Note: the PDK is modified. The flow below ran on ASAP7 with modified .lib files, in which the cells' delays, pin capacitances and power were randomly rescaled. The results are therefore not those of the original ASAP7. The other PDK files (.lef, .gds, wire RC) are unchanged.

$ cat config.mk
export PLATFORM = asap7
export DESIGN_NAME = pc_fetch_unit
export DESIGN_NICKNAME = d
export VERILOG_FILES = /design/src/rtl/pc_fetch_unit.sv
export SDC_FILE = /design/constraint.sdc
export NUM_CORES = 1
export LEC_CHECK = 0
export ABC_AREA = 1
export BUFFER_PORTS_ARGS = -buffer_cell BUFx2_ASAP7_75t_R
export CAP_MARGIN = 15
export CORE_ASPECT_RATIO = 1.1
export CORE_MARGIN = 1.2
export CORE_UTILIZATION = 57
export CORNER = TC
export DETAILED_ROUTE_END_ITERATION = 6
export GPL_TIMING_DRIVEN = 0
export HOLD_SLACK_MARGIN = 5.0
export PLACE_DENSITY = 0.83
export SLEW_MARGIN = 20
export SYNTH_ARGS = -nofsm -noshare
export SYNTH_HDL_FRONTEND = slang
export SYNTH_SLANG_ARGS = --single-unit
export TC_NLDM_LIB_FILES = /design/modified/asap7sc7p5t_AO_RVT_TT_nldm_211120.lib /design/modified/asap7sc7p5t_INVBUF_RVT_TT_nldm_220122.lib /design/modified/asap7sc7p5t_OA_RVT_TT_nldm_211120.lib /design/modified/asap7sc7p5t_SIMPLE_RVT_TT_nldm_211120.lib /design/modified/asap7sc7p5t_SEQ_RVT_TT_nldm_220123.lib
$ cat constraint.sdc
# times in ps, capacitances in fF
create_clock -name clk -period 405 [get_ports clk]
set_input_delay 81 -clock clk [delete_from_list [all_inputs] [get_ports clk]]
set_output_delay 81 -clock clk [all_outputs]
set_load 1 [all_outputs]
$ cat src/rtl/pc_fetch_unit.sv
// pc_fetch_unit
//   Program-counter and fetch-control stage feeding the instruction memory.
//   Holds the PC and selects the next PC from PC+4, a PC-relative target or
//   a JALR target. A three-state FSM (BOOT/RUN/HALT) gives one settle cycle
//   after reset and traps misaligned targets and halt requests.
//
// Ports
//   clk         in   system clock, rising edge
//   rst         in   synchronous active-high reset
//   en          in   advance enable (0 = stall)
//   PCSrc       in   next-PC select: 00 PC+4, 01 PC+ImmExt, 10 JALR, 11 halt
//   ImmExt      in   sign-extended immediate for PC-relative target
//   ALUResult   in   rs1+imm from the ALU, JALR target before bit-0 clear
//   PC          out  current PC (instruction memory address)
//   PCPlus4     out  PC+4, combinational
//   PCTarget    out  PC+ImmExt, combinational
//   fetch_valid out  current fetch is architecturally valid
//   halted      out  unit is in HALT
//   fault_code  out  00 none, 01 misaligned branch, 10 misaligned JALR, 11 halt
//   fault_pc    out  PC of the instruction that caused the halt
//   fetch_cnt   out  wrapping count of valid advanced fetches
module pc_fetch_unit #(
    parameter logic [31:0] RESET_VECTOR = 32'h0000_0000,
    parameter int unsigned CNT_W        = 32
) (
    input  logic             clk,
    input  logic             rst,
    input  logic             en,
    input  logic [1:0]       PCSrc,
    input  logic [31:0]      ImmExt,
    input  logic [31:0]      ALUResult,
    output logic [31:0]      PC,
    output logic [31:0]      PCPlus4,
    output logic [31:0]      PCTarget,
    output logic             fetch_valid,
    output logic             halted,
    output logic [1:0]       fault_code,
    output logic [31:0]      fault_pc,
    output logic [CNT_W-1:0] fetch_cnt
);

    typedef enum logic [1:0] {
        S_BOOT = 2'd0,
        S_RUN  = 2'd1,
        S_HALT = 2'd2
    } state_t;

    localparam logic [CNT_W-1:0] CNT_ONE = CNT_W'(1);

    state_t           state_q, state_d;
    logic [31:0]      pc_q, pc_d;
    logic [1:0]       fault_code_q, fault_code_d;
    logic [31:0]      fault_pc_q, fault_pc_d;
    logic [CNT_W-1:0] cnt_q, cnt_d;
    logic             valid_q, valid_d;
    logic             halted_q, halted_d;

    logic [31:0] pc_plus4;
    logic [31:0] pc_target;
    logic [31:0] jalr_target;

    always_comb begin
        pc_plus4    = pc_q + 32'd4;
        pc_target   = pc_q + ImmExt;
        jalr_target = {ALUResult[31:1], 1'b0};
    end

    always_comb begin
        state_d      = state_q;
        pc_d         = pc_q;
        fault_code_d = fault_code_q;
        fault_pc_d   = fault_pc_q;
        cnt_d        = cnt_q;

        unique case (state_q)
            S_BOOT: state_d = S_RUN;
            S_RUN: begin
                if (en) begin
                    // Every enabled RUN edge counts, including the one that traps.
                    cnt_d = cnt_q + CNT_ONE;
                    unique case (PCSrc)
                        2'b00: pc_d = pc_plus4;
                        2'b01: begin
                            if (pc_target[1:0] == 2'b00) begin
                                pc_d = pc_target;
                            end else begin
                                state_d      = S_HALT;
                                fault_code_d = 2'b01;
                                fault_pc_d   = pc_q;
                            end
                        end
                        2'b10: begin
                            if (jalr_target[1:0] == 2'b00) begin
                                pc_d = jalr_target;
                            end else begin
                                state_d      = S_HALT;
                                fault_code_d = 2'b10;
                                fault_pc_d   = pc_q;
                            end
                        end
                        default: begin
                            state_d      = S_HALT;
                            fault_code_d = 2'b11;
                            fault_pc_d   = pc_q;
                        end
                    endcase
                end
            end
            default: state_d = S_HALT;
        endcase

        // Status flags are registered alongside the state they describe.
        valid_d  = (state_d == S_RUN);
        halted_d = (state_d == S_HALT);
    end

    always_ff @(posedge clk) begin
        if (rst) begin
            state_q      <= S_BOOT;
            pc_q         <= RESET_VECTOR;
            fault_code_q <= '0;
            fault_pc_q   <= '0;
            cnt_q        <= '0;
            valid_q      <= 1'b0;
            halted_q     <= 1'b0;
        end else begin
            state_q      <= state_d;
            pc_q         <= pc_d;
            fault_code_q <= fault_code_d;
            fault_pc_q   <= fault_pc_d;
            cnt_q        <= cnt_d;
            valid_q      <= valid_d;
            halted_q     <= halted_d;
        end
    end

    assign PC          = pc_q;
    assign PCPlus4     = pc_plus4;
    assign PCTarget    = pc_target;
    assign fetch_valid = valid_q;
    assign halted      = halted_q;
    assign fault_code  = fault_code_q;
    assign fault_pc    = fault_pc_q;
    assign fetch_cnt   = cnt_q;

endmodule

$ cat asap7_excerpts/config.mk
# From asap7/config.mk (excerpt)
# The design's config.mk overrides what is set with ?=.
export DONT_USE_CELLS          = *x1p*_ASAP7* *xp*_ASAP7*
export DONT_USE_CELLS          += SDF* ICG*
export PLACE_DENSITY ?= 0.60
export MIN_ROUTING_LAYER       ?= M2
export MIN_CLK_ROUTING_LAYER   ?= M4
export MAX_ROUTING_LAYER       ?= M7
$ cat asap7_excerpts/tech.lef
# From asap7/lef/asap7_tech_1x_201209.lef (excerpt)
LAYER M2
  TYPE ROUTING ;
  DIRECTION HORIZONTAL ;
  WIDTH 0.018 ;
  PITCH 0.045 0.036 ;
END M2
LAYER M3
  TYPE ROUTING ;
  DIRECTION VERTICAL ;
  PITCH 0.036 ;
  WIDTH 0.018 ;
END M3
LAYER M4
  TYPE ROUTING ;
  DIRECTION HORIZONTAL ;
  PITCH 0.048 ;
  WIDTH 0.024 ;
END M4
LAYER M5
  TYPE ROUTING ;
  DIRECTION VERTICAL ;
  PITCH 0.048 ;
  WIDTH 0.024 ;
END M5
LAYER M6
  TYPE ROUTING ;
  DIRECTION HORIZONTAL ;
  PITCH 0.064 ;
  WIDTH 0.032 ;
END M6
LAYER M7
  TYPE ROUTING ;
  DIRECTION VERTICAL ;
  PITCH 0.064 ;
  WIDTH 0.032 ;
  TYPE ROUTING ;
  DIRECTION VERTICAL ;
END M7
# From asap7/lef/asap7sc7p5t_28_R_1x_220121a.lef (excerpt)
SITE asap7sc7p5t
  CLASS CORE ;
  SIZE 0.054 BY 0.270 ;
END asap7sc7p5t
$ cat asap7_excerpts/setRC.tcl
# From asap7/setRC.tcl (excerpt)
# Resistance in kohm and capacitance in fF, per um of wire. Final timing uses extracted values instead.
set_layer_rc -layer M2 -resistance 4.62311E-02 -capacitance 1.84542E-01
set_layer_rc -layer M3 -resistance 3.63251E-02 -capacitance 1.53955E-01
set_layer_rc -layer M4 -resistance 2.03083E-02 -capacitance 1.89434E-01
set_layer_rc -layer M5 -resistance 1.93005E-02 -capacitance 1.71593E-01
set_layer_rc -layer M6 -resistance 1.18619E-02 -capacitance 1.76146E-01
set_layer_rc -layer M7 -resistance 1.25311E-02 -capacitance 1.47030E-01
set_wire_rc -signal -resistance 3.23151E-02 -capacitance 1.73323E-01
set_wire_rc -clock -resistance 5.13971E-02 -capacitance 1.44549E-01
$ cat asap7_excerpts/modified/cells.lib
/* modified .lib: these are not the original PDK's values */
/* An excerpt, not the whole library; the values are the modified ones that the flow read. It holds,
   for a selection of cell families, the type with the most total area after synthesis of run 1.
   Some cells of the worst setup path after synthesis of run 1 are included. Delay tables are given
   for some arcs of that path, cut to the rows and columns near its slews and loads. Where several
   tables fit an arc's edges, the slowest sets its delay; tables that set no delay on this path are
   left out. Further tables are examples, with their first few index points only. Units and nominal
   conditions, the same in each file, are given once. Everything else is left out. */
/* /design/modified/asap7sc7p5t_AO_RVT_TT_nldm_211120.lib (modified) */
library (asap7sc7p5t_AO_RVT_TT_nldm_211120) {
  delay_model : table_lookup;
  capacitive_load_unit (1,ff);
  leakage_power_unit : "1pW";
  time_unit : "1ps";
  voltage_unit : "1V";
  input_threshold_pct_fall : 50;
  input_threshold_pct_rise : 50;
  nom_voltage : 0.7;
  output_threshold_pct_fall : 50;
  output_threshold_pct_rise : 50;
  slew_lower_threshold_pct_fall : 10;
  slew_lower_threshold_pct_rise : 10;
  slew_upper_threshold_pct_fall : 90;
  slew_upper_threshold_pct_rise : 90;
  lu_table_template (delay_template_7x7_x1) {
    variable_1 : input_net_transition;
    variable_2 : total_output_net_capacitance;
  }
  cell (AOI21x1_ASAP7_75t_R) {
    area : 0.11664;
    leakage_power () {
      value : 69.8275;
    }
    pin (Y) {
      direction : output;
      function : "(!A1 * !B) + (!A2 * !B)";
      max_capacitance : 23.04;
      timing () {
        related_pin : "A1";
        timing_sense : negative_unate;
        timing_type : combinational;
        cell_rise (delay_template_7x7_x1) {
          index_1 ("5, 10, 20");
          index_2 ("0.36, 0.72, 1.44");
          values ( \
            "11.5136, 13.6668, 17.8041", \
            "13.271, 15.4038, 19.5658", \
            "15.8932, 18.4607, 23.0859" \
          );
        }
      }
    }
    pin (A1) {
      direction : input;
      capacitance : 1.02352;
      rise_capacitance : 1.01092;
      fall_capacitance : 1.02352;
    }
    pin (A2) {
      direction : input;
      capacitance : 0.886226;
      rise_capacitance : 0.886226;
      fall_capacitance : 0.885468;
    }
    pin (B) {
      direction : input;
      capacitance : 1.04362;
      rise_capacitance : 1.04362;
      fall_capacitance : 1.04181;
    }
  }
}
/* /design/modified/asap7sc7p5t_INVBUF_RVT_TT_nldm_220122.lib (modified) */
library (asap7sc7p5t_INVBUF_RVT_TT_nldm_211120) {
  lu_table_template (delay_template_7x7_x1) {
    variable_1 : input_net_transition;
    variable_2 : total_output_net_capacitance;
  }
  cell (BUFx2_ASAP7_75t_R) {
    area : 0.0729;
    leakage_power () {
      value : 75.0343;
    }
    pin (Y) {
      direction : output;
      function : "A";
      max_capacitance : 92.16;
      timing () {
        related_pin : "A";
        timing_sense : positive_unate;
        timing_type : combinational;
        cell_rise (delay_template_7x7_x1) {
          index_1 ("5, 10, 20");
          index_2 ("1.44, 2.88");
          values ( \
            "14.7396, 17.6254", \
            "16.2869, 19.112", \
            "19.0986, 21.9429" \
          );
        }
      }
    }
    pin (A) {
      direction : input;
      capacitance : 0.534279;
      rise_capacitance : 0.534279;
      fall_capacitance : 0.53423;
    }
  }
  cell (INVx1_ASAP7_75t_R) {
    area : 0.04374;
    leakage_power () {
      value : 40.927;
    }
    pin (Y) {
      direction : output;
      function : "!A";
      max_capacitance : 46.08;
      timing () {
        related_pin : "A";
        timing_sense : negative_unate;
        timing_type : combinational;
        cell_fall (delay_template_7x7_x1) {
          index_1 ("5, 10, 20, 40, 80, 160");
          index_2 ("0.72, 1.44, 2.88");
          values ( \
            "6.30544, 8.81603, 13.732", \
            "8.09867, 10.6676, 15.5786", \
            "10.6114, 14.043, 19.3218", \
            "13.9325, 18.7137, 25.8124", \
            "18.2254, 24.9038, 34.8564", \
            "23.6444, 32.8008, 46.5838" \
          );
        }
      }
    }
    pin (A) {
      direction : input;
      capacitance : 0.700519;
      rise_capacitance : 0.700519;
      fall_capacitance : 0.700201;
    }
  }
}
/* /design/modified/asap7sc7p5t_OA_RVT_TT_nldm_211120.lib (modified) */
library (asap7sc7p5t_OA_RVT_TT_nldm_211120) {
  lu_table_template (delay_template_7x7_x1) {
    variable_1 : input_net_transition;
    variable_2 : total_output_net_capacitance;
  }
  cell (OAI21x1_ASAP7_75t_R) {
    area : 0.11664;
    leakage_power () {
      value : 74.2451;
    }
    pin (Y) {
      direction : output;
      function : "(!A1 * !A2) + (!B)";
      max_capacitance : 46.08;
      timing () {
        related_pin : "A1";
        timing_sense : negative_unate;
        timing_type : combinational;
        cell_rise (delay_template_7x7_x1) {
          index_1 ("5, 10, 20");
          index_2 ("0.72, 1.44");
          values ( \
            "13.741, 17.5313", \
            "15.7586, 19.5869", \
            "19.9436, 23.9706" \
          );
        }
      }
    }
    pin (A1) {
      direction : input;
      capacitance : 1.33488;
      rise_capacitance : 1.33488;
      fall_capacitance : 1.31646;
    }
    pin (A2) {
      direction : input;
      capacitance : 1.143;
      rise_capacitance : 1.143;
      fall_capacitance : 1.14291;
    }
    pin (B) {
      direction : input;
      capacitance : 1.50083;
      rise_capacitance : 1.49826;
      fall_capacitance : 1.50083;
    }
  }
}
/* /design/modified/asap7sc7p5t_SIMPLE_RVT_TT_nldm_211120.lib (modified) */
library (asap7sc7p5t_SIMPLE_RVT_TT_nldm_211120) {
  lu_table_template (delay_template_7x7_x1) {
    variable_1 : input_net_transition;
    variable_2 : total_output_net_capacitance;
  }
  power_lut_template (power_template_7x7_x1) {
    variable_1 : input_transition_time;
    variable_2 : total_output_net_capacitance;
  }
  cell (AND2x2_ASAP7_75t_R) {
    area : 0.08748;
    leakage_power () {
      value : 127.318;
    }
    pin (Y) {
      direction : output;
      function : "(A * B)";
      max_capacitance : 92.16;
      timing () {
        related_pin : "B";
        timing_sense : positive_unate;
        timing_type : combinational;
        cell_fall (delay_template_7x7_x1) {
          index_1 ("5, 10, 20");
          index_2 ("1.44, 2.88");
          values ( \
            "21.4786, 24.9754", \
            "23.3886, 26.9047", \
            "27.5409, 31.0342" \
          );
        }
      }
    }
    pin (A) {
      direction : input;
      capacitance : 0.526825;
      rise_capacitance : 0.526825;
      fall_capacitance : 0.512412;
    }
    pin (B) {
      direction : input;
      capacitance : 0.573691;
      rise_capacitance : 0.573367;
      fall_capacitance : 0.573691;
    }
  }
  cell (FAx1_ASAP7_75t_R) {
    area : 0.20412;
    pin (CON) {
      direction : output;
      function : "(!A * !B) + (!A * !CI) + (!B * !CI)";
      max_capacitance : 46.08;
      timing () {
        related_pin : "CI";
        timing_sense : negative_unate;
        timing_type : combinational;
        when : "(!A * B)";
        cell_rise (delay_template_7x7_x1) {
          index_1 ("10, 20");
          index_2 ("0.72, 1.44, 2.88");
          values ( \
            "26.8969, 34.676, 49.9929", \
            "30.941, 38.837, 54.1329" \
          );
        }
      }
    }
    pin (SN) {
      direction : output;
      function : "(A * B * !CI) + (A * !B * CI) + (!A * B * CI) + (!A * !B * !CI)";
      max_capacitance : 46.08;
    }
    pin (A) {
      direction : input;
      capacitance : 1.60772;
      rise_capacitance : 1.6045;
      fall_capacitance : 1.60772;
    }
    pin (B) {
      direction : input;
      capacitance : 1.7571;
      rise_capacitance : 1.75636;
      fall_capacitance : 1.7571;
    }
    pin (CI) {
      direction : input;
      capacitance : 1.31512;
      rise_capacitance : 1.31322;
      fall_capacitance : 1.31512;
    }
  }
  cell (MAJx2_ASAP7_75t_R) {
    area : 0.13122;
    leakage_power () {
      value : 110.119;
    }
    pin (Y) {
      direction : output;
      function : "(A * B) + (A * C) + (B * C)";
      max_capacitance : 92.16;
    }
    pin (A) {
      direction : input;
      capacitance : 0.525904;
      rise_capacitance : 0.525584;
      fall_capacitance : 0.525904;
    }
    pin (B) {
      direction : input;
      capacitance : 0.992385;
      rise_capacitance : 0.984518;
      fall_capacitance : 0.992385;
    }
    pin (C) {
      direction : input;
      capacitance : 0.843929;
      rise_capacitance : 0.843929;
      fall_capacitance : 0.843197;
    }
  }
  cell (NAND2x1_ASAP7_75t_R) {
    area : 0.08748;
    leakage_power () {
      value : 56.566;
    }
    pin (Y) {
      direction : output;
      function : "(!A) + (!B)";
      max_capacitance : 46.08;
      internal_power () {
        related_pin : "B";
        rise_power (power_template_7x7_x1) {
          index_1 ("5, 10, 20");
          index_2 ("0.72, 1.44, 2.88");
          values ( \
            "0.195834, 0.203624, 0.209934", \
            "0.18813, 0.194233, 0.201293", \
            "0.180508, 0.185152, 0.192187" \
          );
        }
      }
    }
    pin (A) {
      direction : input;
      capacitance : 0.930772;
      rise_capacitance : 0.930772;
      fall_capacitance : 0.896733;
    }
    pin (B) {
      direction : input;
      capacitance : 0.930911;
      rise_capacitance : 0.929512;
      fall_capacitance : 0.930911;
    }
  }
  cell (NAND3x1_ASAP7_75t_R) {
    area : 0.16038;
    pin (Y) {
      direction : output;
      function : "(!A) + (!B) + (!C)";
      max_capacitance : 46.08;
      timing () {
        related_pin : "C";
        timing_sense : negative_unate;
        timing_type : combinational;
        cell_rise (delay_template_7x7_x1) {
          index_1 ("10, 20, 40");
          index_2 ("1.44, 2.88, 5.76");
          values ( \
            "15.4559, 20.2489, 29.6428", \
            "18.3378, 23.1901, 32.6363", \
            "24.3876, 29.2841, 38.7739" \
          );
        }
      }
    }
    pin (A) {
      direction : input;
      capacitance : 1.21597;
      rise_capacitance : 1.21494;
      fall_capacitance : 1.21597;
    }
    pin (B) {
      direction : input;
      capacitance : 1.18471;
      rise_capacitance : 1.18471;
      fall_capacitance : 1.13474;
    }
    pin (C) {
      direction : input;
      capacitance : 1.13552;
      rise_capacitance : 1.13552;
      fall_capacitance : 1.08083;
    }
  }
  cell (NOR2x1_ASAP7_75t_R) {
    area : 0.08748;
    leakage_power () {
      value : 53.3408;
    }
    pin (Y) {
      direction : output;
      function : "(!A * !B)";
      max_capacitance : 46.08;
      internal_power () {
        related_pin : "B";
        rise_power (power_template_7x7_x1) {
          index_1 ("5, 10, 20");
          index_2 ("0.72, 1.44, 2.88");
          values ( \
            "0.298786, 0.304642, 0.30885", \
            "0.289314, 0.298324, 0.300823", \
            "0.282809, 0.28761, 0.292945" \
          );
        }
      }
    }
    pin (A) {
      direction : input;
      capacitance : 0.941278;
      rise_capacitance : 0.905918;
      fall_capacitance : 0.941278;
    }
    pin (B) {
      direction : input;
      capacitance : 0.956149;
      rise_capacitance : 0.956149;
      fall_capacitance : 0.953827;
    }
  }
  cell (NOR2x2_ASAP7_75t_R) {
    area : 0.1458;
    pin (Y) {
      direction : output;
      function : "(!A * !B)";
      max_capacitance : 92.16;
      timing () {
        related_pin : "A";
        timing_sense : negative_unate;
        timing_type : combinational;
        cell_fall (delay_template_7x7_x1) {
          index_1 ("10, 20, 40, 80");
          index_2 ("1.44, 2.88");
          values ( \
            "9.0895, 11.2281", \
            "11.8203, 14.2906", \
            "15.7061, 19.062", \
            "21.1271, 25.4589" \
          );
        }
      }
    }
    pin (A) {
      direction : input;
      capacitance : 1.81494;
      rise_capacitance : 1.75088;
      fall_capacitance : 1.81494;
    }
    pin (B) {
      direction : input;
      capacitance : 1.92778;
      rise_capacitance : 1.92778;
      fall_capacitance : 1.92091;
    }
  }
  cell (OR2x2_ASAP7_75t_R) {
    area : 0.08748;
    leakage_power () {
      value : 79.5986;
    }
    pin (Y) {
      direction : output;
      function : "(A) + (B)";
      max_capacitance : 92.16;
      timing () {
        related_pin : "B";
        timing_sense : positive_unate;
        timing_type : combinational;
        cell_fall (delay_template_7x7_x1) {
          index_1 ("10, 20, 40");
          index_2 ("1.44, 2.88, 5.76");
          values ( \
            "22.8938, 26.1464, 31.5561", \
            "25.9556, 29.2088, 34.623", \
            "31.6028, 34.9048, 40.3466" \
          );
        }
      }
    }
    pin (A) {
      direction : input;
      capacitance : 0.542187;
      rise_capacitance : 0.53014;
      fall_capacitance : 0.542187;
    }
    pin (B) {
      direction : input;
      capacitance : 0.557217;
      rise_capacitance : 0.557217;
      fall_capacitance : 0.555928;
    }
  }
  cell (XOR2x2_ASAP7_75t_R) {
    area : 0.16038;
    leakage_power () {
      value : 129.219;
    }
    pin (Y) {
      direction : output;
      function : "(A * !B) + (!A * B)";
      max_capacitance : 92.16;
      timing () {
        related_pin : "A";
        timing_sense : positive_unate;
        timing_type : combinational;
        when : "!B";
        cell_rise (delay_template_7x7_x1) {
          index_1 ("5, 10");
          index_2 ("1.44, 2.88");
          values ( \
            "30.9084, 36.1503", \
            "32.527, 37.7654" \
          );
        }
      }
    }
    pin (A) {
      direction : input;
      capacitance : 0.911629;
      rise_capacitance : 0.830756;
      fall_capacitance : 0.911629;
    }
    pin (B) {
      direction : input;
      capacitance : 0.962311;
      rise_capacitance : 0.962311;
      fall_capacitance : 0.954694;
    }
  }
}
/* /design/modified/asap7sc7p5t_SEQ_RVT_TT_nldm_220123.lib (modified) */
library (asap7sc7p5t_SEQ_RVT_TT_nldm_220123) {
  lu_table_template (delay_template_7x7) {
    variable_1 : input_net_transition;
    variable_2 : total_output_net_capacitance;
  }
  power_lut_template (passive_power_template_7x1) {
    variable_1 : input_transition_time;
  }
  cell (DFFHQNx1_ASAP7_75t_R) {
    area : 0.2916;
    leakage_power () {
      value : 140.14;
    }
    pin (QN) {
      direction : output;
      function : "IQN";
      max_capacitance : 46.08;
      timing () {
        related_pin : "CLK";
        timing_sense : non_unate;
        timing_type : rising_edge;
        cell_rise (delay_template_7x7) {
          index_1 ("5, 10, 20");
          index_2 ("0.72, 1.44, 2.88");
          values ( \
            "37.0396, 40.8892, 47.159", \
            "38.4029, 42.2569, 48.528", \
            "40.977, 44.832, 51.1024" \
          );
        }
      }
    }
    pin (CLK) {
      direction : input;
      capacitance : 0.436757;
      rise_capacitance : 0.43651;
      fall_capacitance : 0.436757;
      internal_power () {
        when : "(!D * !QN)";
        fall_power (passive_power_template_7x1) {
          index_1 ("5, 10");
          values ( \
            "0.619744, 0.616037" \
          );
        }
      }
    }
    pin (D) {
      direction : input;
      capacitance : 0.514116;
      rise_capacitance : 0.514116;
      fall_capacitance : 0.51125;
    }
    ff (IQN,IQNN) {
      clocked_on : "CLK";
      next_state : "!D";
    }
  }
}
Results with the modified .lib:
# ---- Yosys cells after proc, flatten, opt, wreduce, memory -nomap -nowiden
# Index checks and enable logic that the tools add are counted.
dict set report classes {
  add_sub_neg 3
  eq_ne 9
  n_mux 14
  n_bitwise 1
  n_reduce_logical 8
}
# cell count
set op_table {}
lappend op_table {{$pmux 32 s3} 2}
lappend op_table {{$mux 32} 4}
lappend op_table {{$add 32x1->32 const B} 1}
lappend op_table {{$add 32x3->32 const B} 1}
lappend op_table {{$add 32x32->32} 1}
lappend op_table {{$pmux 2 s3} 2}
lappend op_table {{$mux 2} 5}
lappend op_table {{$reduce_and 5->1} 2}
lappend op_table {{$logic_not 2->1} 4}
lappend op_table {{$ne 2x2->1 const B} 4}
lappend op_table {{$eq 2x1->1 const B} 3}
lappend op_table {{$eq 2x2->1 const B} 2}
lappend op_table {{$pmux 2 s2} 1}
lappend op_table {{$reduce_bool 3->1} 1}
lappend op_table {{$reduce_and 2->1} 1}
lappend op_table {{$not 1->1} 1}
dict set report word_totals {
  ff_bits 102
  input_bits 69
  output_inout_bits 164
}

# ---- Logic depth before layout (Yosys ltp)
# Gate-level depths: netlist of run 1.
dict set report logic_depth {
  word_depth 7
  ltp_mapped 18
}

# ---- Worst setup path after synthesis of run 1
# No wires, ideal clock.
dict set report synth_timing {
  path_kind {input port to output port}
  startpoint {in ImmExt[0]}
  endpoint {out PCTarget[16]}
  arrival_time_ps 314.6
  required_time_ps 324.0
  path_slack_ps 9.4
  stages 13
  n_path_buf 0
  path_cell_list {NAND2x1 -> INVx1 -> FAx1 -> INVx1 -> NAND3x1 -> NOR2x2 -> NOR2x1 -> NOR2x1 -> OR2x2 -> NAND2x1 -> NAND2x1 -> OR2x2 -> AND2x2}
}
dict set report synth_via {
  elab_chain_len 1
}
# item line_no
set synth_lines {}
lappend synth_lines {{from (decl)} 30} ;# input logic [31:0] ImmExt,
lappend synth_lines {{$add 32x32->32} 64} ;# pc_target = pc_q + ImmExt;
lappend synth_lines {{to (decl)} 34} ;# output logic [31:0] PCTarget,
# Every way passes these cells.

# ---- Worst setup path after layout of run 1
dict set report layout_timing {
  startpoint {reg pc_q[0] (netlist: PC[0])}
  endpoint {out PCTarget[16]}
}
dict set report layout_via {
  elab_chain_len 1
}
# item line_no
set layout_lines {}
lappend layout_lines {{from (decl)} 51} ;# logic [31:0] pc_q, pc_d;
lappend layout_lines {{from (signal assigned)} 128} ;# pc_q <= pc_d;
lappend layout_lines {{$add 32x32->32} 64}
# Every way passes these cells.

# ---- The excerpt's cells in the synthesized netlist of run 1
# lib_cell count total_area_um2
set synth_cells_by_type {}
lappend synth_cells_by_type {DFFHQNx1 100 29.160}
lappend synth_cells_by_type {NAND2x1 305 26.681}
lappend synth_cells_by_type {NOR2x1 221 19.333}
lappend synth_cells_by_type {AOI21x1 80 9.331}
lappend synth_cells_by_type {INVx1 201 8.792}
lappend synth_cells_by_type {NAND3x1 34 5.453}
lappend synth_cells_by_type {OAI21x1 46 5.365}
lappend synth_cells_by_type {XOR2x2 25 4.010}
lappend synth_cells_by_type {AND2x2 44 3.849}
lappend synth_cells_by_type {NOR2x2 18 2.624}
lappend synth_cells_by_type {BUFx2 20 1.458}
lappend synth_cells_by_type {OR2x2 10 0.875}
lappend synth_cells_by_type {MAJx2 2 0.262}
lappend synth_cells_by_type {FAx1 1 0.204}
lappend synth_cells_by_type {{other types (33)} 251 28.023}
lappend synth_cells_by_type {{all cells} 1358 145.421}

# ---- Slew, load and delay along the worst setup path after synthesis of run 1
# No wires, ideal clock.
dict set report synth_launch {
  path_kind {input port to output port}
  port_arrival_ps 81.0
}
# lib_cell arc edges in_slew_ps output_load_fF arc_delay_ps
set synth_path_arcs {}
lappend synth_path_arcs {NAND2x1 {A to Y} {fall to rise} 0.0 1.63 10.0}
lappend synth_path_arcs {INVx1 {A to Y} {rise to fall} 16.9 1.32 12.4}
lappend synth_path_arcs {FAx1 {CI to CON} {fall to rise} 13.7 0.70 28.2}
lappend synth_path_arcs {INVx1 {A to Y} {rise to fall} 48.3 2.04 23.2}
lappend synth_path_arcs {NAND3x1 {C to Y} {fall to rise} 25.9 1.75 21.2}
lappend synth_path_arcs {NOR2x2 {A to Y} {rise to fall} 24.7 2.77 15.2}
lappend synth_path_arcs {NOR2x1 {B to Y} {fall to rise} 15.8 3.02 18.1}
lappend synth_path_arcs {NOR2x1 {B to Y} {rise to fall} 27.1 0.56 10.6}
lappend synth_path_arcs {OR2x2 {B to Y} {fall to fall} 10.7 1.84 24.0}
lappend synth_path_arcs {NAND2x1 {B to Y} {fall to rise} 11.9 1.89 12.7}
lappend synth_path_arcs {NAND2x1 {B to Y} {rise to fall} 19.4 1.49 10.6}
lappend synth_path_arcs {OR2x2 {B to Y} {fall to fall} 12.4 1.79 24.4}
lappend synth_path_arcs {AND2x2 {B to Y} {fall to fall} 11.8 1.00 23.1}
dict set report synth_capture {
  arrival_time_ps 314.6
  required_time_ps 324.0
  path_slack_ps 9.4
}

Results with the modified .lib:
==> impl_results.md, run 1 <==
- Slew at the pin with the worst max-slew slack: about 110 ps
- First-pass GRT wire length: 5.68 mm
- P&R area growth vs syn: 26.9%
- Worst min-delay path class: flop to flop
- Unrepaired setup endpoints after global routing: yes
- Largest net degree at the start of global routing: 16
- Fraction of registers with async set/reset: 0
- Placed cell areas: between 150 and 200 um^2
- Final Core Density: 0.739
- Clock transition at the registers of the reported paths: 24 ps
- Worst rel slew slack: 0.642
- Post-synthesis net count: between 1000 and 1500
- Num Clock Sinks: 100
- Initial Util: 0.582
- ANT nets after route: 0
- Hold Vio Cnt, Final: 0
- Final net count: approximately 1800
- Comb power frac: 0.417
- Syn Area/Cell: around 0.11 um^2
- Max rail drop VDD: about 2.8 mV
- Most common flop cell mapped by yosys: DFFHQNx1
- Final Instance Area: about 180 um^2
- DIE WIDTH: about 18 um
- # DRC: 0
- Worst Setup SP: PC[0]
- Worst Setup Path Type: flop to output port
- Hold_ws: roughly 48 ps
- Die area: 338 um^2
- Int Pwr: approximately 640 uW
- IO buf count: 230
- Drt total wl: between 4 and 5 mm
- Reg-to-reg startpoint: PC[0]
- DRC marker count from the first detailed-route iteration: 150
- TritonCTS Buffers: 9
- Status: finished with violations
- H-tree Lvls: 3
- Clock buffer depth: 2
- Num rows: between 60 and 70
- Routed vias: 12500
- Hold_sp: fault_pc[2]
- Share of cells above drive strength 1: 0.403
- Reg2Reg Depth: 13
- Pre-antenna DRT Iters: 4
- Yosys reg bits: 100
- CTS tree: done
- Sequential share of power: 0.370
- Post-DP HPWL: roughly 3.1 mm
- Die Ht: between 15 and 20 um
- Failing checks: setup timing
- Final setup fails: 30
- Antenna Cells: 0
- Yosys warns: 1
- Worst setup EP type: output port
- TNS Setup: -580 ps
- Final Cycle Share: 1.12
- Clock Tree Root: BUFx4
- I/O pin total: between 200 and 250
- Core footprint: around 250 um^2
- Post-route setup slack: -47.8 ps
- Sw Ratio: 0.323
- Worst EP required: 324 ps
- PD cells: 5090 nW/um^2
- Vias/cell: slightly below 7
- Vias in the first global route: around 11000
- Total gr overflow: 0
- Placer Congestion: 0.601
- Synthesized area: approximately 150 um^2
- Fraction of the yosys area taken by sequential cells: 0.201
- # placed instances: between 1500 and 2000
- CP Max Fanout: 3
- Clock latency at the later pin of the worst-skew pair: about 57 ps
- Fmax: 2210 MHz
- Finished Layout Cells: 1855
- Slew Viols, Final: 0
- Gate count of the mapped netlist: roughly 1400
- Setup crit start kind: flop
- Fin crit period: ~450 ps
- Avg WL per Cell: 2.16 um
- Tot GR Track Use: 0.133
- Lkg Pwr: ~110 nW
- Tot Pwr: ~940 uW
- Clk pwr share: 0.214
- Post-synth cell types: 47
- Max_cap viols: 0
- NetSw: about 300 uW
- Clock skew: 5.13 ps
- Pre-CTS setup slack: -50.1 ps
- Crit path DAT: 372 ps
- Hold path depth: 1
## cells by family (layout without fill, tap and decap cells)
logic type / count (synthesis) / after routing / share of synthesized area
simple gates: 737 / 737 / 0.495
buf+inv: 288 / 663 / 0.112
compound gates: 196 / 196 / 0.151
flops: 100 / 100 / 0.201
xor+xnor: 34 / 34 / 0.0379
fa+ha+maj: 3 / 3 / 0.00321
## cell usage after synthesis, types with 8 or more instances
cell	n	area, um^2
AND2x2	44	3.85
BUFx3	13	1.14
NAND2x2	25	3.65
INVx1	201	8.79
BUFx2	20	1.46
NOR2x2	18	2.62
NOR2x1	221	19.3
INVx5	10	1.02
INVx4	8	0.700
AOI21x1	80	9.33
NAND2x1	305	26.7
OA21x2	8	0.816
XOR2x2	25	4.01
INVx2	16	0.933
DFFHQNx1	100	29.2
NAND3x1	34	5.45
NOR3x1	18	2.89
OAI21x1	46	5.37
OR2x2	10	0.875
INVx3	8	0.583
AO21x1	50	4.37
AND3x1	33	2.89
## what timing repair did
item | in CTS | in global routing
gates resized for setup | 73 | 66
hold endpoints to repair | 0 | 0
endpoints found under the setup margin | 37 | 36
hold buffers | 0 | 0
setup buffers | 66 | 66
pin swaps | 44 | 99
## power by group through the flow
stage          combinational (mW)  sequential [mW]  clock, mW
6_report                    0.391            0.347      0.201
5_1_grt                     0.405            0.348      0.207
4_1_cts                     0.358            0.347      0.199
3_5_place_dp                0.322            0.362          0
3_3_place_gp                0.319            0.362          0
2_1_floorplan               0.231            0.361          0
## worst max-delay path, cell delays in order, from the launching register on
cell and delay (ps):
DFFHQNx1 49, INVx2 11, NAND2x1 12, INVx1 13, FAx1 29, INVx1 22, NAND3x1 24, NOR2x2 19
NOR2x2 15, NOR2x1 10, OR2x2 26, NAND2x2 13, NAND2x1 11, OR2x2 23, AND2x2 22, BUFx3 15
## worst paths after layout
| path | end | slack [ps] |
|---|---|---|
| max | PCTarget[16] | -48 |
| min | fault_pc[2] | 48 |
| max reg2reg | PC[10] | 34 |
| min reg2reg | fault_pc[2] | 48 |
## per-layer routing
| metal | up-vias | part of all wire | routed length [um] | track usage |
|---|---|---|---|---|
| M1 | 4857 | - | - | - |
| M4 | 197 | 0.13 | 532 | 0.0369 |
| M3 | 945 | 0.51 | 2060 | 0.292 |
| M7 | - | 0 | 0 | 0 |
| M6 | 0 | 0 | 0 | 0 |
| M2 | 6471 | 0.30 | 1210 | 0.277 |
| M5 | 0 | 0.051 | 205 | 0.0374 |
## final cells by class
class | count | area, um^2
repair buffers | 360 | 29.3
inverters | 245 | 12.6
flip-flops and latches | 100 | 29.3
well taps | 122 | 3.56
multi-input cells | 970 | 104
fillers | 1264 | 65.3
clock buffers | 12 | 1.49
plain buffers | 43 | 4.10
clock inverters | 3 | 0.219
## state kept, by name (all words and copies together) (netlist names)
register / cells
fault_code: 2
fetch_cnt: 32
PC: 32
fault_pc: 32
state_q: 2
## cells in the final DEF (no fill, tap or decap), types with 34 or more instances in the layout
cell | synthesis | routed
NAND2x1 | 305 | 267
BUFx2 | 20 | 222
NOR2x1 | 221 | 201
INVx1 | 201 | 187
BUFx3 | 13 | 157
DFFHQNx1 | 100 | 88
AOI21x1 | 80 | 80
NAND2x2 | 25 | 63
AO21x1 | 50 | 50
OAI21x1 | 46 | 46
AND2x2 | 44 | 41
NOR2x2 | 18 | 38
NAND3x1 | 34 | 34
(Power assumes the default switching activity.)
==> run 2: changes to the inputs <==
--- a/constraint.sdc
+++ b/constraint.sdc
@@ -4,2 +4,2 @@
 set_output_delay 81 -clock clk [all_outputs]
-set_load 1 [all_outputs]
+set_load 2 [all_outputs]
Results with the modified .lib:
==> run 2 against run 1 <==
  * Register-to-register slack about the same
  * Design area grew 0.62%
  * Critical path type unchanged
  * The run still ends with setup timing unresolved
  * Largest cell class unchanged
  * Combinational power increased by 5.1%
  * Sequential power barely moved
==> impl_results.md, run 2 (synthesized netlist as in run 1, its figures left out) <==
- Core footprint: 250 um^2 (unchanged)
- Die Ht: 19.2 um (unchanged)
- Antenna Cells: 0 (unchanged)
- I/O pin total: 233 (unchanged)
- Final Core Density: 0.743 (was 0.739)
- Failing checks: setup timing (unchanged)
- Worst-path cell chain: INVx2 > NAND2x1 > INVx1 > FAx1 > INVx1 > NAND3x1 > NOR2x2 > NOR2x2 > NOR2x1 > OR2x2 > NAND2x2 > NAND2x1 > OR2x2 > AND2x2 > BUFx3 (unchanged)
- Hold Vio Cnt, Final: 0 (unchanged)
- Status: finished with violations (unchanged)
- Most frequent cells in the layout: NAND2x1, BUFx2, NOR2x1 (unchanged)
- Worst min-delay path class: flop to flop (unchanged)
- Post-DP HPWL: 3.14 mm (unchanged)
- Tot GR Track Use: 0.133 (about the same)
- Max_cap viols: 0 (unchanged)
- Clock transition at the registers of the reported paths: 24 ps (about the same)
- Layout fillers: 1230 (was 1264)
- Drt total wl: 4.06 mm (was 4.01 mm)
- Slew at the pin with the worst max-slew slack: 116 ps (was 115 ps)
- Reg2Reg Depth: 12 (was 13)
- Tot Pwr: 958 uW (was 939 uW)
- Die area: 338 um^2 (unchanged)
- Crit-path slowest cell: DFFHQNx1 (unchanged)
- TritonCTS Buffers: 9 (unchanged)
- Routed vias: 12500 (about the same)
- Crit-path leading delay family: simple AND/OR/NAND/NOR gates (unchanged)
- Clock buffer depth: 2 (unchanged)
- Avg WL per Cell: 2.18 um (was 2.16 um)
- Share of cells above drive strength 1: 0.410 (was 0.403)
- Final Cycle Share: 1.12 (about the same)
- Clock latency at the later pin of the worst-skew pair: 58 ps (was 57 ps)
- Max incr delay on CP: 49 ps (about the same)
- Reg2Reg Capture Point: fault_pc[21] (was PC[10])
- Worst setup EP type: output port (unchanged)
- R2r setup slk: 32 ps (was 34 ps)
- CP Max Fanout: 3 (unchanged)
- Vias in the first global route: 11300 (about the same)
- Fmax: 2190 MHz (was 2210 MHz)
- Num Clock Sinks: 100 (unchanged)
- Worst EP required: 324 ps (about the same)
- DIE WIDTH: 17.6 um (unchanged)
- Post-route setup slack: -50.6 ps (was -47.8 ps)
- Final setup fails: 25 (was 30)
- Unrepaired setup endpoints after global routing: yes (unchanged)
- # DRC: 0 (unchanged)
- P&R area growth vs syn: 27.7% (was 26.9%)
- Reg-to-reg startpoint: PC[0] (unchanged)
- # placed instances: 1710 (unchanged)
- Commonest non-fill, non-tap cell in the layout: NAND2x1 (unchanged)
- CTS tree: done (unchanged)
- Post-CTS Hold Buffers: 0 (unchanged)
- Worst Setup Path Type: flop to output port (unchanged)
- H-tree Lvls: 3 (unchanged)
- Hold_sp: fault_pc[2] (unchanged)
- PD cells: 5160 nW/um^2 (was 5090 nW/um^2)
- Finished Layout Cells: 1862 (was 1855)
- Fin crit period: 456 ps (was 453 ps)
- Max rail drop VDD: 2.75 mV (about the same)
- Final net count: 1806 (was 1799)
- Clock skew: 5.44 ps (was 5.13 ps)
- First-pass GRT wire length: 5.70 mm (was 5.68 mm)
- Clock Tree Root: BUFx4 (unchanged)
- WHS Endpoint: fault_pc[2] (unchanged)
- Largest net degree at the start of global routing: 16 (unchanged)
- Slew Viols, Final: 0 (unchanged)
- Lkg Pwr: 112 nW (was 111 nW)
- Hold path depth: 1 (unchanged)
- Placer Congestion: 0.601 (unchanged)
- Initial Util: 0.582 (unchanged)
- Vias/cell: 6.72 (about the same)
- Worst rel slew slack: 0.638 (was 0.642)
- Num rows: 61 (unchanged)
- Total gr overflow: 0 (unchanged)
- Critical path buffers and inverters: 4 (unchanged)
- Setup crit start kind: flop (unchanged)
- Crit path DAT: 375 ps (was 372 ps)
- IO buf count: 230 (unchanged)
- ANT nets after route: 0 (unchanged)
- Pre-antenna DRT Iters: 4 (unchanged)
- Hold_ws: 47.7 ps (was 47.9 ps)
- DRC marker count from the first detailed-route iteration: 188 (was 150)
## run 2: report_power, final
group	switching (mW)	internal [mW]
sequential	0.0120	0.335
combinational	0.208	0.202
clock	0.0980	0.102
## run 2: repair_timing
action,in CTS,in global routing
pin swaps,46,112
endpoints found under the hold margin,0,0
resized for setup,74,71
endpoints found under the setup margin,37,37
setup buffers,74,65
## run 2: stage by stage
stage | area, um^2 | setup TNS, ps | setup slack [ps]
floorplan | 145 | 0 | 6.50
global placement | 166 | -426 | -49.4
detailed placement | 166 | -646 | -52.0
CTS | 177 | -654 | -52.8
global route | 186 | -1012 | -70.1
finish | 186 | -613 | -50.6
## run 2: worst max path at each step
stage	slack, ps	startpoint	to	depth (start not counted)
floorplan	7	ImmExt[0]	PCTarget[16]	13
global placement	-49	ImmExt[0]	PCTarget[16]	15
detailed placement	-52	ImmExt[0]	PCTarget[16]	15
CTS	-53	PC[0]	PCTarget[24]	16
global route	-70	PC[0]	PCTarget[16]	15
finish	-51	PC[0]	PCTarget[16]	15
## run 2: metal layers
layer  global-route usage  wire length [um]  up-vias
M4                 0.0370               538      207
M5                 0.0382               190        2
M1                      -                 -     4869
M6                      0                 0        0
M2                  0.279              1230     6513
M7                      0                 0        -
M3                  0.290              2110      927
## run 2: area by class of cell
type / instances / area (um^2) / area share
Tap cell: 122 / 3.56 / 0.0192
Inverter: 245 / 12.6 / 0.0676
Buffer: 43 / 4.13 / 0.0222
Timing Repair Buffer: 367 / 29.9 / 0.161
Clock buffer: 12 / 1.49 / 0.00801
Clock inverter: 3 / 0.219 / 0.00118
Multi-Input combinational cell: 970 / 105 / 0.563
Sequential cell: 100 / 29.3 / 0.158
==> run 3: changes to the inputs <==
CTS_CLUSTER_DIAMETER = 50   (was unset)
MAX_ROUTING_LAYER = M5   (was unset)
Results with the modified .lib:
==> run 3 against run 2 <==
  * The flow still finishes with violations (setup timing)
  * Count of clock-buffer cells in the layout unchanged
  * Sequential share of layout area hardly changed
  * Final cell count about the same
  * Non-clock buffer count is 1 lower
  * Register-to-register slack about the same
  * Clock power barely moved
  * Combinational power about the same
  * Critical path type unchanged
  * Largest power group unchanged
==> impl_results.md, run 3 (synthesized netlist as in run 1, its figures left out) <==
- Status: finished with violations (unchanged)
- Failing checks: setup timing (unchanged)
- Share of cells above drive strength 1: 0.408 (was 0.410)
- Avg WL per Cell: 2.14 um (was 2.18 um)
- Fmax: 2190 MHz (about the same)
- Routed vias: 12500 (about the same)
- Tot GR Track Use: 0.174 (was 0.133)
- Post-DP HPWL: 3.14 mm (unchanged)
- # placed instances: 1710 (unchanged)
- H-tree Lvls: 3 (unchanged)
- DIE WIDTH: 17.6 um (unchanged)
- Total gr overflow: 0 (unchanged)
- Hold_sp: fault_pc[2] (unchanged)
- Finished Layout Cells: 1861 (was 1862)
- ANT nets after route: 0 (unchanged)
- Vias in the first global route: 11300 (about the same)
- Final net count: 1805 (was 1806)
- Setup crit start kind: flop (unchanged)
- CP Max Fanout: 3 (unchanged)
- Die Ht: 19.2 um (unchanged)
- Num rows: 61 (unchanged)
- P&R area growth vs syn: 27.4% (was 27.7%)
- Core footprint: 250 um^2 (unchanged)
- Final Cycle Share: 1.13 (was 1.12)
- Pre-antenna DRT Iters: 4 (unchanged)
- Worst rel slew slack: 0.645 (was 0.638)
- Final Instance Area: 185 um^2 (was 186 um^2)
- Hold Vio Cnt, Final: 0 (unchanged)
- TNS Setup: -585 ps (was -613 ps)
- Max_cap viols: 0 (unchanged)
- First-pass GRT wire length: 5.70 mm (about the same)
- DRC marker count from the first detailed-route iteration: 176 (was 188)
- Worst Setup Path Type: flop to output port (unchanged)
- # DRC: 0 (unchanged)
- Placed cell areas: 166 um^2 (unchanged)
- Max incr delay on CP: 49 ps (about the same)
- Reg-to-reg startpoint: PC[0] (unchanged)
- IO buf count: 230 (unchanged)
- Tot Pwr: 956 uW (was 958 uW)
- Clock skew: 5.34 ps (was 5.44 ps)
- Unrepaired setup endpoints after global routing: yes (unchanged)
- Clock latency at the later pin of the worst-skew pair: 57 ps (was 58 ps)
- Lkg Pwr: 111 nW (was 112 nW)
- Slew at the pin with the worst max-slew slack: 113 ps (was 116 ps)
- Antenna Cells: 0 (unchanged)
- Worst-path cell chain: INVx2 > NAND2x1 > INVx1 > FAx1 > INVx1 > NAND3x1 > NOR2x2 > NOR2x2 > NOR2x1 > OR2x2 > NAND2x2 > NAND2x1 > OR2x2 > AND2x2 > BUFx3 (unchanged)
- Largest net degree at the start of global routing: 16 (unchanged)
- Die area: 338 um^2 (unchanged)
- Critical path buffers and inverters: 4 (unchanged)
- Clock buffer depth: 2 (unchanged)
- Crit-path leading delay family: simple AND/OR/NAND/NOR gates (unchanged)
- Clock transition at the registers of the reported paths: 24 ps (about the same)
- I/O pin total: 233 (unchanged)
- Post-CTS Hold Buffers: 0 (unchanged)
- Num Clock Sinks: 100 (unchanged)
- Placer Congestion: 0.672 (was 0.601)
- R2r setup slk: 31 ps (was 32 ps)
- Fin crit period: 457 ps (was 456 ps)
- Hold_ws: 47.8 ps (was 47.7 ps)
- Slew Viols, Final: 0 (unchanged)
- Crit path DAT: 376 ps (was 375 ps)
- Most frequent cells in the layout: NAND2x1, BUFx2, NOR2x1 (unchanged)
- Worst min-delay path class: flop to flop (unchanged)
- Layout fillers: 1250 (was 1230)
- Drt total wl: 3.98 mm (was 4.06 mm)
- CTS tree: done (unchanged)
- Worst Setup SP: PC[0] (unchanged)
- Commonest non-fill, non-tap cell in the layout: NAND2x1 (unchanged)
- Vias/cell: 6.71 (was 6.72)
- Crit-path slowest cell: DFFHQNx1 (unchanged)
- Initial Util: 0.582 (unchanged)
- Worst EP required: 324 ps (about the same)
- Clock Tree Root: BUFx4 (unchanged)
- TritonCTS Buffers: 9 (unchanged)
- PD cells: 5160 nW/um^2 (about the same)
- Max rail drop VDD: 2.77 mV (was 2.75 mV)
- Post-route setup slack: -51.5 ps (was -50.6 ps)
- Final setup fails: 24 (was 25)
- Worst setup EP type: output port (unchanged)
==> run 3: cell count changes in the layout (fill, tap and decap cells not counted), sizes merged <==
cell | before | now
BUF | 422 | 421
==> run 3: per-stage QoR <==
stage,utilization,worst slack [ps]
after floorplan,-,6.50
after CTS,0.708,-52.9
after global routing,0.741,-69.4
after detailed placement,0.663,-52.0
final,0.741,-51.5
after global placement,0.663,-49.5
==> run 3: what timing repair did <==
action                     4_1_cts  5_1_grt
pin swaps                       46      107
gates resized for setup         74       66
setup endpoints to repair       37       37
setup buffers                   74       64
hold endpoints to repair         0        0
==> run 3: worst paths after layout <==
| kind | endpoint | cells after the start |
|---|---|---|
| max | PCTarget[16] | 15 |
| min | fault_pc[2] | 1 |
| max reg2reg | fault_pc[21] | 12 |
| min reg2reg | fault_pc[2] | 1 |
==> run 3: routing by layer <==
layer,track usage,wire (um)
M6,-,0
M7,-,0
M2,0.283,1270
M4,0.0326,461
M3,0.288,2030
M5,0.0413,210
==> run 3: cell type report <==
type / count / area (um^2) / area share
buffer: 43 / 4.13 / 0.0223
clock buffer: 12 / 1.49 / 0.00803
clock inverter: 3 / 0.219 / 0.00118
inverter: 245 / 12.6 / 0.0677
multi-input combinational: 970 / 104 / 0.563
sequential: 100 / 29.3 / 0.158
tap: 122 / 3.56 / 0.0192
timing repair buffer: 366 / 29.7 / 0.161
==> run 3: report_power, final <==
group | total (mW) | switching (mW) | internal [mW]
combinational | 0.408 | 0.207 | 0.202
sequential | 0.347 | 0.0119 | 0.335
clock | 0.200 | 0.0980 | 0.102
